## src/rtl/text_console_writer_pkg.sv

```systemverilog
// Shared display definitions: geometry defaults, control codes, ctrl_reg layout
// and the logical-to-physical row mapping used by both writer and display side.
package text_console_writer_pkg;

  localparam int COLS_DEFAULT = 80;
  localparam int ROWS_DEFAULT = 30;
  localparam int X_W_DEFAULT  = 8;
  localparam int Y_W_DEFAULT  = 5;

  localparam logic [7:0] CH_BS    = 8'h08;
  localparam logic [7:0] CH_TAB   = 8'h09;
  localparam logic [7:0] CH_LF    = 8'h0A;
  localparam logic [7:0] CH_FF    = 8'h0C;
  localparam logic [7:0] CH_CR    = 8'h0D;
  localparam logic [7:0] CH_SPACE = 8'h20;
  localparam logic [7:0] CH_TILDE = 8'h7E;

  localparam int CTRL_X_LSB   = 0;
  localparam int CTRL_Y_LSB   = 8;
  localparam int CTRL_BG_LSB  = 16;
  localparam int CTRL_FG_LSB  = 20;
  localparam int CTRL_SCR_LSB = 24;

  typedef enum logic [1:0] {
    IDLE    = 2'd0,
    CLR_ALL = 2'd1,
    CLR_ROW = 2'd2
  } wr_state_e;

  // Scroll is always < rows, so one conditional subtract implements the modulo.
  function automatic logic [7:0] phys_row(input logic [7:0] log_y,
                                          input logic [7:0] scroll,
                                          input logic [7:0] rows);
    logic [8:0] sum;
    sum = {1'b0, log_y} + {1'b0, scroll};
    if (sum >= {1'b0, rows}) sum = sum - {1'b0, rows};
    return sum[7:0];
  endfunction

  function automatic logic [31:0] pack_ctrl(input logic [7:0] x,
                                            input logic [4:0] y,
                                            input logic [3:0] bg,
                                            input logic [3:0] fg,
                                            input logic [4:0] scroll);
    logic [31:0] r;
    r = '0;
    r[CTRL_X_LSB +: 8]   = x;
    r[CTRL_Y_LSB +: 5]   = y;
    r[CTRL_BG_LSB +: 4]  = bg;
    r[CTRL_FG_LSB +: 4]  = fg;
    r[CTRL_SCR_LSB +: 5] = scroll;
    return r;
  endfunction

endpackage

```

## src/rtl/text_console_writer.sv

```systemverilog
// Character-stream writer for a scrolling text console: interprets control codes,
// tracks cursor and scroll, and clears rows/screen one cell per cycle.
module text_console_writer
  import text_console_writer_pkg::*;
#(
  parameter int COLS = COLS_DEFAULT,
  parameter int ROWS = ROWS_DEFAULT,
  parameter int X_W  = X_W_DEFAULT,
  parameter int Y_W  = Y_W_DEFAULT
) (
  input  logic           clk,
  input  logic           reset_n,
  input  logic           in_valid,
  input  logic [7:0]     in_char,
  output logic           in_ready,
  input  logic           color_we,
  input  logic [7:0]     color_in,
  output logic           buf_we,
  output logic [X_W-1:0] buf_x,
  output logic [Y_W-1:0] buf_y,
  output logic [7:0]     buf_data,
  output logic [31:0]    ctrl_reg
);

  localparam logic [X_W-1:0] X_LAST  = X_W'(COLS - 1);
  localparam logic [Y_W-1:0] Y_LAST  = Y_W'(ROWS - 1);
  localparam logic [X_W:0]   COLS_EXT = (X_W + 1)'(COLS);

  wr_state_e      state_q, state_d;
  logic [X_W-1:0] cx_q, cx_d;
  logic [Y_W-1:0] cy_q, cy_d;
  logic [Y_W-1:0] scr_q, scr_d;
  logic [3:0]     fg_q, fg_d;
  logic [3:0]     bg_q, bg_d;
  logic [X_W-1:0] clx_q, clx_d;
  logic [Y_W-1:0] cly_q, cly_d;
  logic           we_q, we_d;
  logic [X_W-1:0] bx_q, bx_d;
  logic [Y_W-1:0] by_q, by_d;
  logic [7:0]     bd_q, bd_d;
  logic [31:0]    ctrl_q, ctrl_d;

  logic           accept;
  logic           lf;
  logic [X_W:0]   tab_nx;
  logic [Y_W-1:0] cur_phys;

  assign in_ready = (state_q == IDLE);
  assign accept   = in_valid && in_ready;

  always_comb begin
    state_d  = state_q;
    cx_d     = cx_q;
    cy_d     = cy_q;
    scr_d    = scr_q;
    fg_d     = fg_q;
    bg_d     = bg_q;
    clx_d    = clx_q;
    cly_d    = cly_q;
    we_d     = 1'b0;
    bx_d     = bx_q;
    by_d     = by_q;
    bd_d     = bd_q;
    lf       = 1'b0;
    tab_nx   = {1'b0, cx_q | X_W'(7)} + (X_W + 1)'(1);
    cur_phys = Y_W'(phys_row(8'(cy_q), 8'(scr_q), 8'(ROWS)));

    unique case (state_q)
      IDLE: begin
        if (accept) begin
          if (in_char >= CH_SPACE && in_char <= CH_TILDE) begin
            we_d = 1'b1;
            bx_d = cx_q;
            by_d = cur_phys;
            bd_d = in_char;
            if (cx_q == X_LAST) begin
              cx_d = '0;
              lf   = 1'b1;
            end else begin
              cx_d = cx_q + X_W'(1);
            end
          end else begin
            case (in_char)
              CH_LF: begin
                cx_d = '0;
                lf   = 1'b1;
              end
              CH_CR: cx_d = '0;
              CH_BS: begin
                if (cx_q != '0) begin
                  cx_d = cx_q - X_W'(1);
                  we_d = 1'b1;
                  bx_d = cx_q - X_W'(1);
                  by_d = cur_phys;
                  bd_d = CH_SPACE;
                end
              end
              CH_TAB: begin
                if (tab_nx >= COLS_EXT) begin
                  cx_d = '0;
                  lf   = 1'b1;
                end else begin
                  cx_d = tab_nx[X_W-1:0];
                end
              end
              CH_FF: begin
                cx_d    = '0;
                cy_d    = '0;
                scr_d   = '0;
                clx_d   = '0;
                cly_d   = '0;
                state_d = CLR_ALL;
              end
              default: ;
            endcase
          end

          // The row leaving the top of the window becomes the new bottom row.
          if (lf) begin
            if (cy_q != Y_LAST) begin
              cy_d = cy_q + Y_W'(1);
            end else begin
              scr_d   = (scr_q == Y_LAST) ? '0 : scr_q + Y_W'(1);
              clx_d   = '0;
              cly_d   = scr_q;
              state_d = CLR_ROW;
            end
          end
        end
      end

      CLR_ALL: begin
        we_d = 1'b1;
        bx_d = clx_q;
        by_d = cly_q;
        bd_d = CH_SPACE;
        if (clx_q == X_LAST) begin
          clx_d = '0;
          if (cly_q == Y_LAST) begin
            cly_d   = '0;
            state_d = IDLE;
          end else begin
            cly_d = cly_q + Y_W'(1);
          end
        end else begin
          clx_d = clx_q + X_W'(1);
        end
      end

      CLR_ROW: begin
        we_d = 1'b1;
        bx_d = clx_q;
        by_d = cly_q;
        bd_d = CH_SPACE;
        if (clx_q == X_LAST) begin
          clx_d   = '0;
          state_d = IDLE;
        end else begin
          clx_d = clx_q + X_W'(1);
        end
      end

      default: state_d = IDLE;
    endcase

    if (color_we) begin
      fg_d = color_in[7:4];
      bg_d = color_in[3:0];
    end

    ctrl_d = pack_ctrl(8'(cx_d), 5'(cy_d), bg_d, fg_d, 5'(scr_d));
  end

  // Register stage: all state and every output update together.
  always_ff @(posedge clk) begin
    if (!reset_n) begin
      state_q <= CLR_ALL;
      cx_q    <= '0;
      cy_q    <= '0;
      scr_q   <= '0;
      fg_q    <= 4'hF;
      bg_q    <= 4'h0;
      clx_q   <= '0;
      cly_q   <= '0;
      we_q    <= 1'b0;
      bx_q    <= '0;
      by_q    <= '0;
      bd_q    <= '0;
      ctrl_q  <= pack_ctrl(8'h00, 5'h00, 4'h0, 4'hF, 5'h00);
    end else begin
      state_q <= state_d;
      cx_q    <= cx_d;
      cy_q    <= cy_d;
      scr_q   <= scr_d;
      fg_q    <= fg_d;
      bg_q    <= bg_d;
      clx_q   <= clx_d;
      cly_q   <= cly_d;
      we_q    <= we_d;
      bx_q    <= bx_d;
      by_q    <= by_d;
      bd_q    <= bd_d;
      ctrl_q  <= ctrl_d;
    end
  end

  assign buf_we   = we_q;
  assign buf_x    = bx_q;
  assign buf_y    = by_q;
  assign buf_data = bd_q;
  assign ctrl_reg = ctrl_q;

endmodule

```

## config.mk

```make
export PLATFORM = asap7
export DESIGN_NAME = text_console_writer
export DESIGN_NICKNAME = d
export VERILOG_FILES = /design/src/rtl/text_console_writer_pkg.sv /design/src/rtl/text_console_writer.sv
export SDC_FILE = /design/constraint.sdc
export NUM_CORES = 1
export LEC_CHECK = 0
export BUFFER_PORTS_ARGS = -buffer_cell BUFx2_ASAP7_75t_R
export CORE_UTILIZATION = 40
export CORNER = WC
export DETAILED_ROUTE_END_ITERATION = 8
export GPL_TIMING_DRIVEN = 0
export HOLD_SLACK_MARGIN = 15.0
export PLACE_DENSITY = 0.59
export SYNTH_ARGS = -nofsm -noshare
export SYNTH_HDL_FRONTEND = slang
export SYNTH_SLANG_ARGS = --single-unit
```

## constraint.sdc

```tcl
# times in ps, capacitances in fF
create_clock -name clk -period 730 [get_ports clk]
set_clock_uncertainty 20 [all_clocks]
set_input_delay 146 -clock clk [delete_from_list [all_inputs] [get_ports clk]]
set_output_delay 146 -clock clk [all_outputs]
set_load 1 [all_outputs]
```

==> results.py, run 1 <==
metrics = {
    "clock_tree": {
        "cts_tree": "built",
        "clock_path_buffers": 2,
        "postCtsSetupBuffers": 0,
        "cts_sinks": 62,
        "post_cts_resized": 0,
        "cts_root_buffer": "BUFx4",
        "cts-buffers-inserted": 9,
        "path_clk_slew_ps": 36,
        "ctsHoldBuffers": 0,
        "cts_htree_levels": 3,
        "clock_latency_ps": 96,
    },
    "setup_path": {
        "end_kind": "flop",
        "cp_max_fo": 7,
        "cp.required_ps": 800,
        "crit_slowest_cell": "DFFHQNx1",
        "worstSetupStartpoint": "cy_q[1]",
        "crit_cells": 10,
        "r2r_slack_ps": 94,
        "cpPeakStageDelay_ps": 104,
        "arrival_ps": 707,
        "critPathKind": "flop to flop",
        "cp-endpoint": "buf_y[2]",
        "path_cells": "INVx1 > FAx1 > FAx1 > XNOR2x2 > XNOR2x2 > INVx1 > OA211x2 > OR4x1 > AO32x1 > BUFx2",
        "crit_family": "XOR/XNOR gates",
        "cp_num_buf_inv": 3,
        "timing.rr.start": "cy_q[1]",
        "r2r_end": "buf_y[2]",
        "setup.worst_path.start_class": "flop",
        "reg2reg_depth": 10,
    },
    "cells_and_area": {
        "fill_cells": 893,
        "layout.nets": 681,
        "final_cell_mix": "BUFx2 (113), INVx1 (80), DFFHQNx1 (62), AO21x1 (41), AND2x2 (40)",
        "final_common_cell": "BUFx2",
        "drive_gt1_frac": 0.440,
        "area_growth_pct": 16.5,
        "finalInstanceArea_um2": 77.1,
        "multi_input_area_um2": 39.8,
        "layout.area.seq_um2": 18.1,
        "diodes": 0,
    },
    "worst_hold_path": {
        "holdCritStartpoint": "buf_x[3]",
        "worst_hold_path_type": "flop to flop",
    },
    "yosys": {
        "synth_area_leader_cell": "DFFHQNx1",
        "synth_ff_type": "DFFHQNx1",
        "ys_seq_area_frac": 0.273,
        "synth_xor_xnor_area_share": 0.0436,
        "synth_adder_area_share": 0.0121,
        "synth-simple-area-share": 0.260,
        "synth_comb_area_leader": "compound AO/OA/AOI/OAI gates",
        "synth_area_leaders": "DFFHQNx1 (27%), OA21x2 (5.6%), OA211x2 (5.5%)",
        "synth_top_area_share": 0.273,
        "synth_compound_area_frac": 0.286,
        "synthArstFlopShare": 0,
        "synth_cell_types": 36,
        "ys_seq_elements": 62,
        "avgSynthCellArea_um2": 0.115,
        "ys_warn_count": 1,
        "syn_area_um2": 66.2,
        "postSynthCellCount": 575,
    },
    "global_route": {
        "grt_pass1_vias": 4922,
        "globalRouteOverflowTotal": 0,
        "grt_max_degree": 13,
        "track_usage": 0.0887,
        "grt_pass1_wl_um": 2510,
    },
    "detailed_routing": {
        "drtIter0Drc": 71,
        "wire_per_inst_um": 2.14,
        "wirelength_um": 1620,
        "drt_first_pass_iters": 3,
        "m4_length_um": 129,
        "m3WireLength_um": 791,
        "via_per_inst": 7.18,
        "drc_errors": 0,
        "m2_length_um": 648,
        "drt.antenna.violating_nets": 0,
        "vias": 5445,
    },
    "timing": {
        "fin_tns_setup_ps": 0,
        "worst_pin_slew_ps": 180,
        "fin_crit_sh": 0.872,
        "drv_slew": 0,
        "rsz0062_at_grt": "false",
        "setup_viol": 0,
        "fmaxAchievable_mhz": 1570,
        "min_period_ps": 636,
        "timing_hold_violations_final": 0,
        "slew_headroom": 0.438,
    },
    "placed_design": {
        "port_buffers": 67,
        "place_area_um2": 74.1,
        "routabilityCongestion": 0.574,
        "hpwl_um": 1240,
    },
    "power": {
        "p_per_area_nw_per_um2": 2600,
        "leakage_nw": 1150,
        "worst_ir_drop_vdd_mv": 1.20,
    },
    "floorplanning": {
        "die_w_um": 14.9,
        "core-area_um2": 162,
        "die_h_um": 14.9,
        "io_pins": 75,
        "initial_core_util": 0.408,
        "rows": 47,
        "die_area_um2": 221,
    },
    "flow_run": {
        "maxCapViolations": 0,
    },
    "outcome": {
        "status": "completed",
    },
}
## power by group
part           switching [mW]  internal, mW  total, mW
Combinational         0.00939       0.00866     0.0190
Clock                  0.0347        0.0660      0.101
Sequential            0.00102        0.0800     0.0812
## kinds of logic after synthesis
family / after synthesis
AO/OA/AOI/OAI: 164
XOR/XNOR: 18
adder cells (fa/ha/maj): 5
buffers and inverters: 140
flip-flops: 62
other: 1
AND/OR/NAND/NOR: 185
## worst min-delay path by stage
| stage | endpoint | depth (start not counted) |
|---|---|---|
| after floorplan | buf_x[3] | 1 |
| after global placement | buf_x[3] | 1 |
| after detailed placement | buf_x[6] | 1 |
| after CTS | buf_x[3] | 1 |
| after global routing | buf_x[5] | 1 |
| final | buf_x[3] | 1 |
## final cells by class
type | instances | share of cell area
Multi-Input combinational cell | 372 | 0.516
Sequential cell | 62 | 0.234
Timing Repair Buffer | 67 | 0.0633
Buffer | 60 | 0.0616
Inverter | 80 | 0.0454
Clock buffer | 14 | 0.0372
Tap cell | 94 | 0.0355
Tie cell | 7 | 0.00397
Clock inverter | 2 | 0.00246
## synth_stat cells (6+ instances only)
master,n
AO32x1,9
OA31x2,7
XNOR2x2,15
NOR2x1,10
OR2x2,8
INVx1,80
DFFHQNx1,62
AOI211x1,6
OAI21x1,13
OR4x1,10
NAND2x1,29
AOI21x1,9
OA211x2,31
OA21x2,36
OR3x1,24
AND2x2,40
AND4x1,16
AO21x1,41
BUFx2,46
BUFx3,11
AND3x1,36
## per-layer routing
layer	vias up	track usage	share of wire
M4	67	0.0224	0.080
M2	2925	0.203	0.40
M6	0	0	0
M1	2124	-	-
M3	329	0.178	0.49
M5	0	0.0261	0.031
M7	-	0	0
## through the flow
stage / instances / worst slack, ps / utilization / hold WS [ps] / power [mW]
final: 758 / 93.7 / 0.475 / 65.3 / 0.201
after global routing: 758 / 72.3 / 0.475 / 69.4 / 0.205
after CTS: 758 / 94.1 / 0.475 / 66.7 / 0.201
after detailed placement: 742 / 97.9 / 0.456 / 65.9 / 0.103
after global placement: 742 / 102 / 0.456 / 65.8 / 0.103
after floorplan: 581 / 130 / - / 62.5 / 0.0979
## worst register-to-register path: cells and delay by family, from the launching register on
kind | cells | stage delay [ps]
XOR/XNOR | 2 | 122
adder cells (fa/ha/maj) | 2 | 121
AO/OA/AOI/OAI | 2 | 96
AND/OR/NAND/NOR | 1 | 57
buffers and inverters | 3 | 114
flip-flops | 1 | 104
(Power assumes the default switching activity.)
==> run 2: changes to the inputs <==
Settings changed: REMOVE_ABC_BUFFERS set to 1.
==> run 2 against run 1 <==
Combinational power decreased by 14%. Final cell count decreased by 7.7%. Worst setup slack worse by 12 ps. Critical endpoint is now buf_x[7].
==> results.py, run 2 (synthesized netlist as in run 1, its figures left out) <==
metrics = {
    "outcome": {
        "status": "completed",
    },
    "floorplanning": {
        "rows": 47,
        "io_pins": 75,
        "core-area_um2": 162,
        "die_area_um2": 221,
        "die_w_um": 14.9,
        "die_h_um": 14.9,
        "initial_core_util": 0.408,
    },
    "cells_and_area": {
        "final_common_cell": "INVx1",
        "layout.nets": 623,
        "drive_gt1_frac": 0.389,
        "area_growth_pct": 7.97,
        "diodes": 0,
        "fill_cells": 845,
        "multi_input_area_um2": 39.9,
        "final_cell_mix": "INVx1 (79), BUFx2 (68), DFFHQNx1 (62), AO21x1 (41), AND2x2 (40)",
        "layout.area.seq_um2": 18.1,
    },
    "timing": {
        "fin_crit_sh": 0.888,
        "fin_tns_setup_ps": 0,
        "fmaxAchievable_mhz": 1540,
        "min_period_ps": 648,
        "timing_hold_violations_final": 0,
        "slew_headroom": 0.137,
        "setup_viol": 0,
        "rsz0062_at_grt": "false",
        "worst_pin_slew_ps": 276,
        "drv_slew": 0,
    },
    "power": {
        "p_seq_frac": 0.522,
        "sw_frac_of_total": 0.262,
        "power_mw": 0.157,
        "power.share.clock": 0.373,
        "switchingPower_mw": 0.0410,
        "p_int_mw": 0.115,
        "combPwrFrac": 0.105,
        "worst_ir_drop_vdd_mv": 0.838,
        "p_per_area_nw_per_um2": 2190,
        "leakage_nw": 1000,
    },
    "setup_path": {
        "cp.required_ps": 777,
        "setup.worst_path.start_class": "flop",
        "arrival_ps": 695,
        "end_kind": "flop",
        "critPathKind": "flop to flop",
        "cp_max_fo": 21,
    },
    "global_route": {
        "track_usage": 0.0784,
        "grt_pass1_wl_um": 2260,
        "grt_max_degree": 64,
        "globalRouteOverflowTotal": 0,
        "grt_pass1_vias": 4579,
    },
    "clock_tree": {
        "path_clk_slew_ps": 35,
        "cts-buffers-inserted": 9,
        "clock_path_buffers": 2,
        "cts_tree": "built",
        "cts_sinks": 62,
        "cts_root_buffer": "BUFx4",
        "clock_latency_ps": 94,
        "ctsHoldBuffers": 0,
        "cts_htree_levels": 3,
        "postCtsSetupBuffers": 0,
    },
    "detailed_routing": {
        "vias": 5104,
        "wirelength_um": 1440,
        "drtIter0Drc": 133,
        "wire_per_inst_um": 2.06,
        "drc_errors": 0,
        "drt_first_pass_iters": 4,
        "via_per_inst": 7.29,
        "drt.antenna.violating_nets": 0,
    },
    "worst_hold_path": {
        "worst_hold_path_type": "flop to flop",
    },
    "flow_run": {
        "maxCapViolations": 0,
    },
    "placed_design": {
        "routabilityCongestion": 0.523,
        "hpwl_um": 1060,
        "port_buffers": 67,
    },
}
-- run 2: area by class of cell --
| class | instances | area share |
|---|---|---|
| clock buffers | 12 | 0.0184 |
| well taps | 94 | 0.0384 |
| flip-flops and latches | 62 | 0.253 |
| inverters | 80 | 0.0492 |
| clock inverters | 4 | 0.00490 |
| multi-input cells | 372 | 0.558 |
| tie cells | 7 | 0.00428 |
| repair buffers | 69 | 0.0741 |
-- run 2: path summary, 6_finish.rpt --
check	start	cells after the start	slack [ps]	end
worst max-delay path	state_q[1]	6	82	buf_x[7]
worst min-delay path	buf_x[6]	1	66	buf_x[6]
worst max register to register	state_q[1]	6	82	buf_x[7]
worst min register to register	buf_x[6]	1	66	buf_x[6]
-- run 2: timing repair --
action                     CTS  global route
setup endpoints to repair   13            12
gates resized for setup      1             1
pin swaps                    0             0
-- run 2: power groups by stage --
stage / Clock (mW) / Sequential [mW] / Combinational [mW]
floorplan: 0 / 0.0846 / 0.0104
global placement: 0 / 0.0848 / 0.0158
detailed placement: 0 / 0.0848 / 0.0160
CTS: 0.0593 / 0.0817 / 0.0160
global route: 0.0619 / 0.0817 / 0.0173
finish: 0.0585 / 0.0817 / 0.0164
-- run 2: critical path: stages, from the launching register on --
cell      delay, ps
DFFHQNx1        138
NAND2x2          95
INVx2            77
NAND2x2          71
OAI21x1          90
OA211x2         104
AOI211x1         23
-- run 2: through the flow --
step / instance area, um2 / util / hold slack (ps) / cells / worst slack (ps)
3_3_place_gp: 69.3 / 0.427 / 66.8 / 682 / -9.00
6_report: 71.5 / 0.440 / 65.6 / 700 / 82.0
2_1_floorplan: 61.7 / - / 62.5 / 521 / 115
5_1_grt: 71.5 / 0.440 / 70.1 / 700 / 52.7
3_5_place_dp: 69.3 / 0.427 / 65.3 / 682 / -7.47
4_1_cts: 71.0 / 0.437 / 66.7 / 698 / 30.7
-- run 2: metal layers --
layer  global-route usage  vias to the layer above  wire length (um)
M5                 0.0277                        0                48
M6                      0                        0                 0
M3                  0.153                      272               688
M2                  0.180                     2764               584
M7                      0                        -                 0
M1                      -                     2008                 -
M4                 0.0215                       60               119
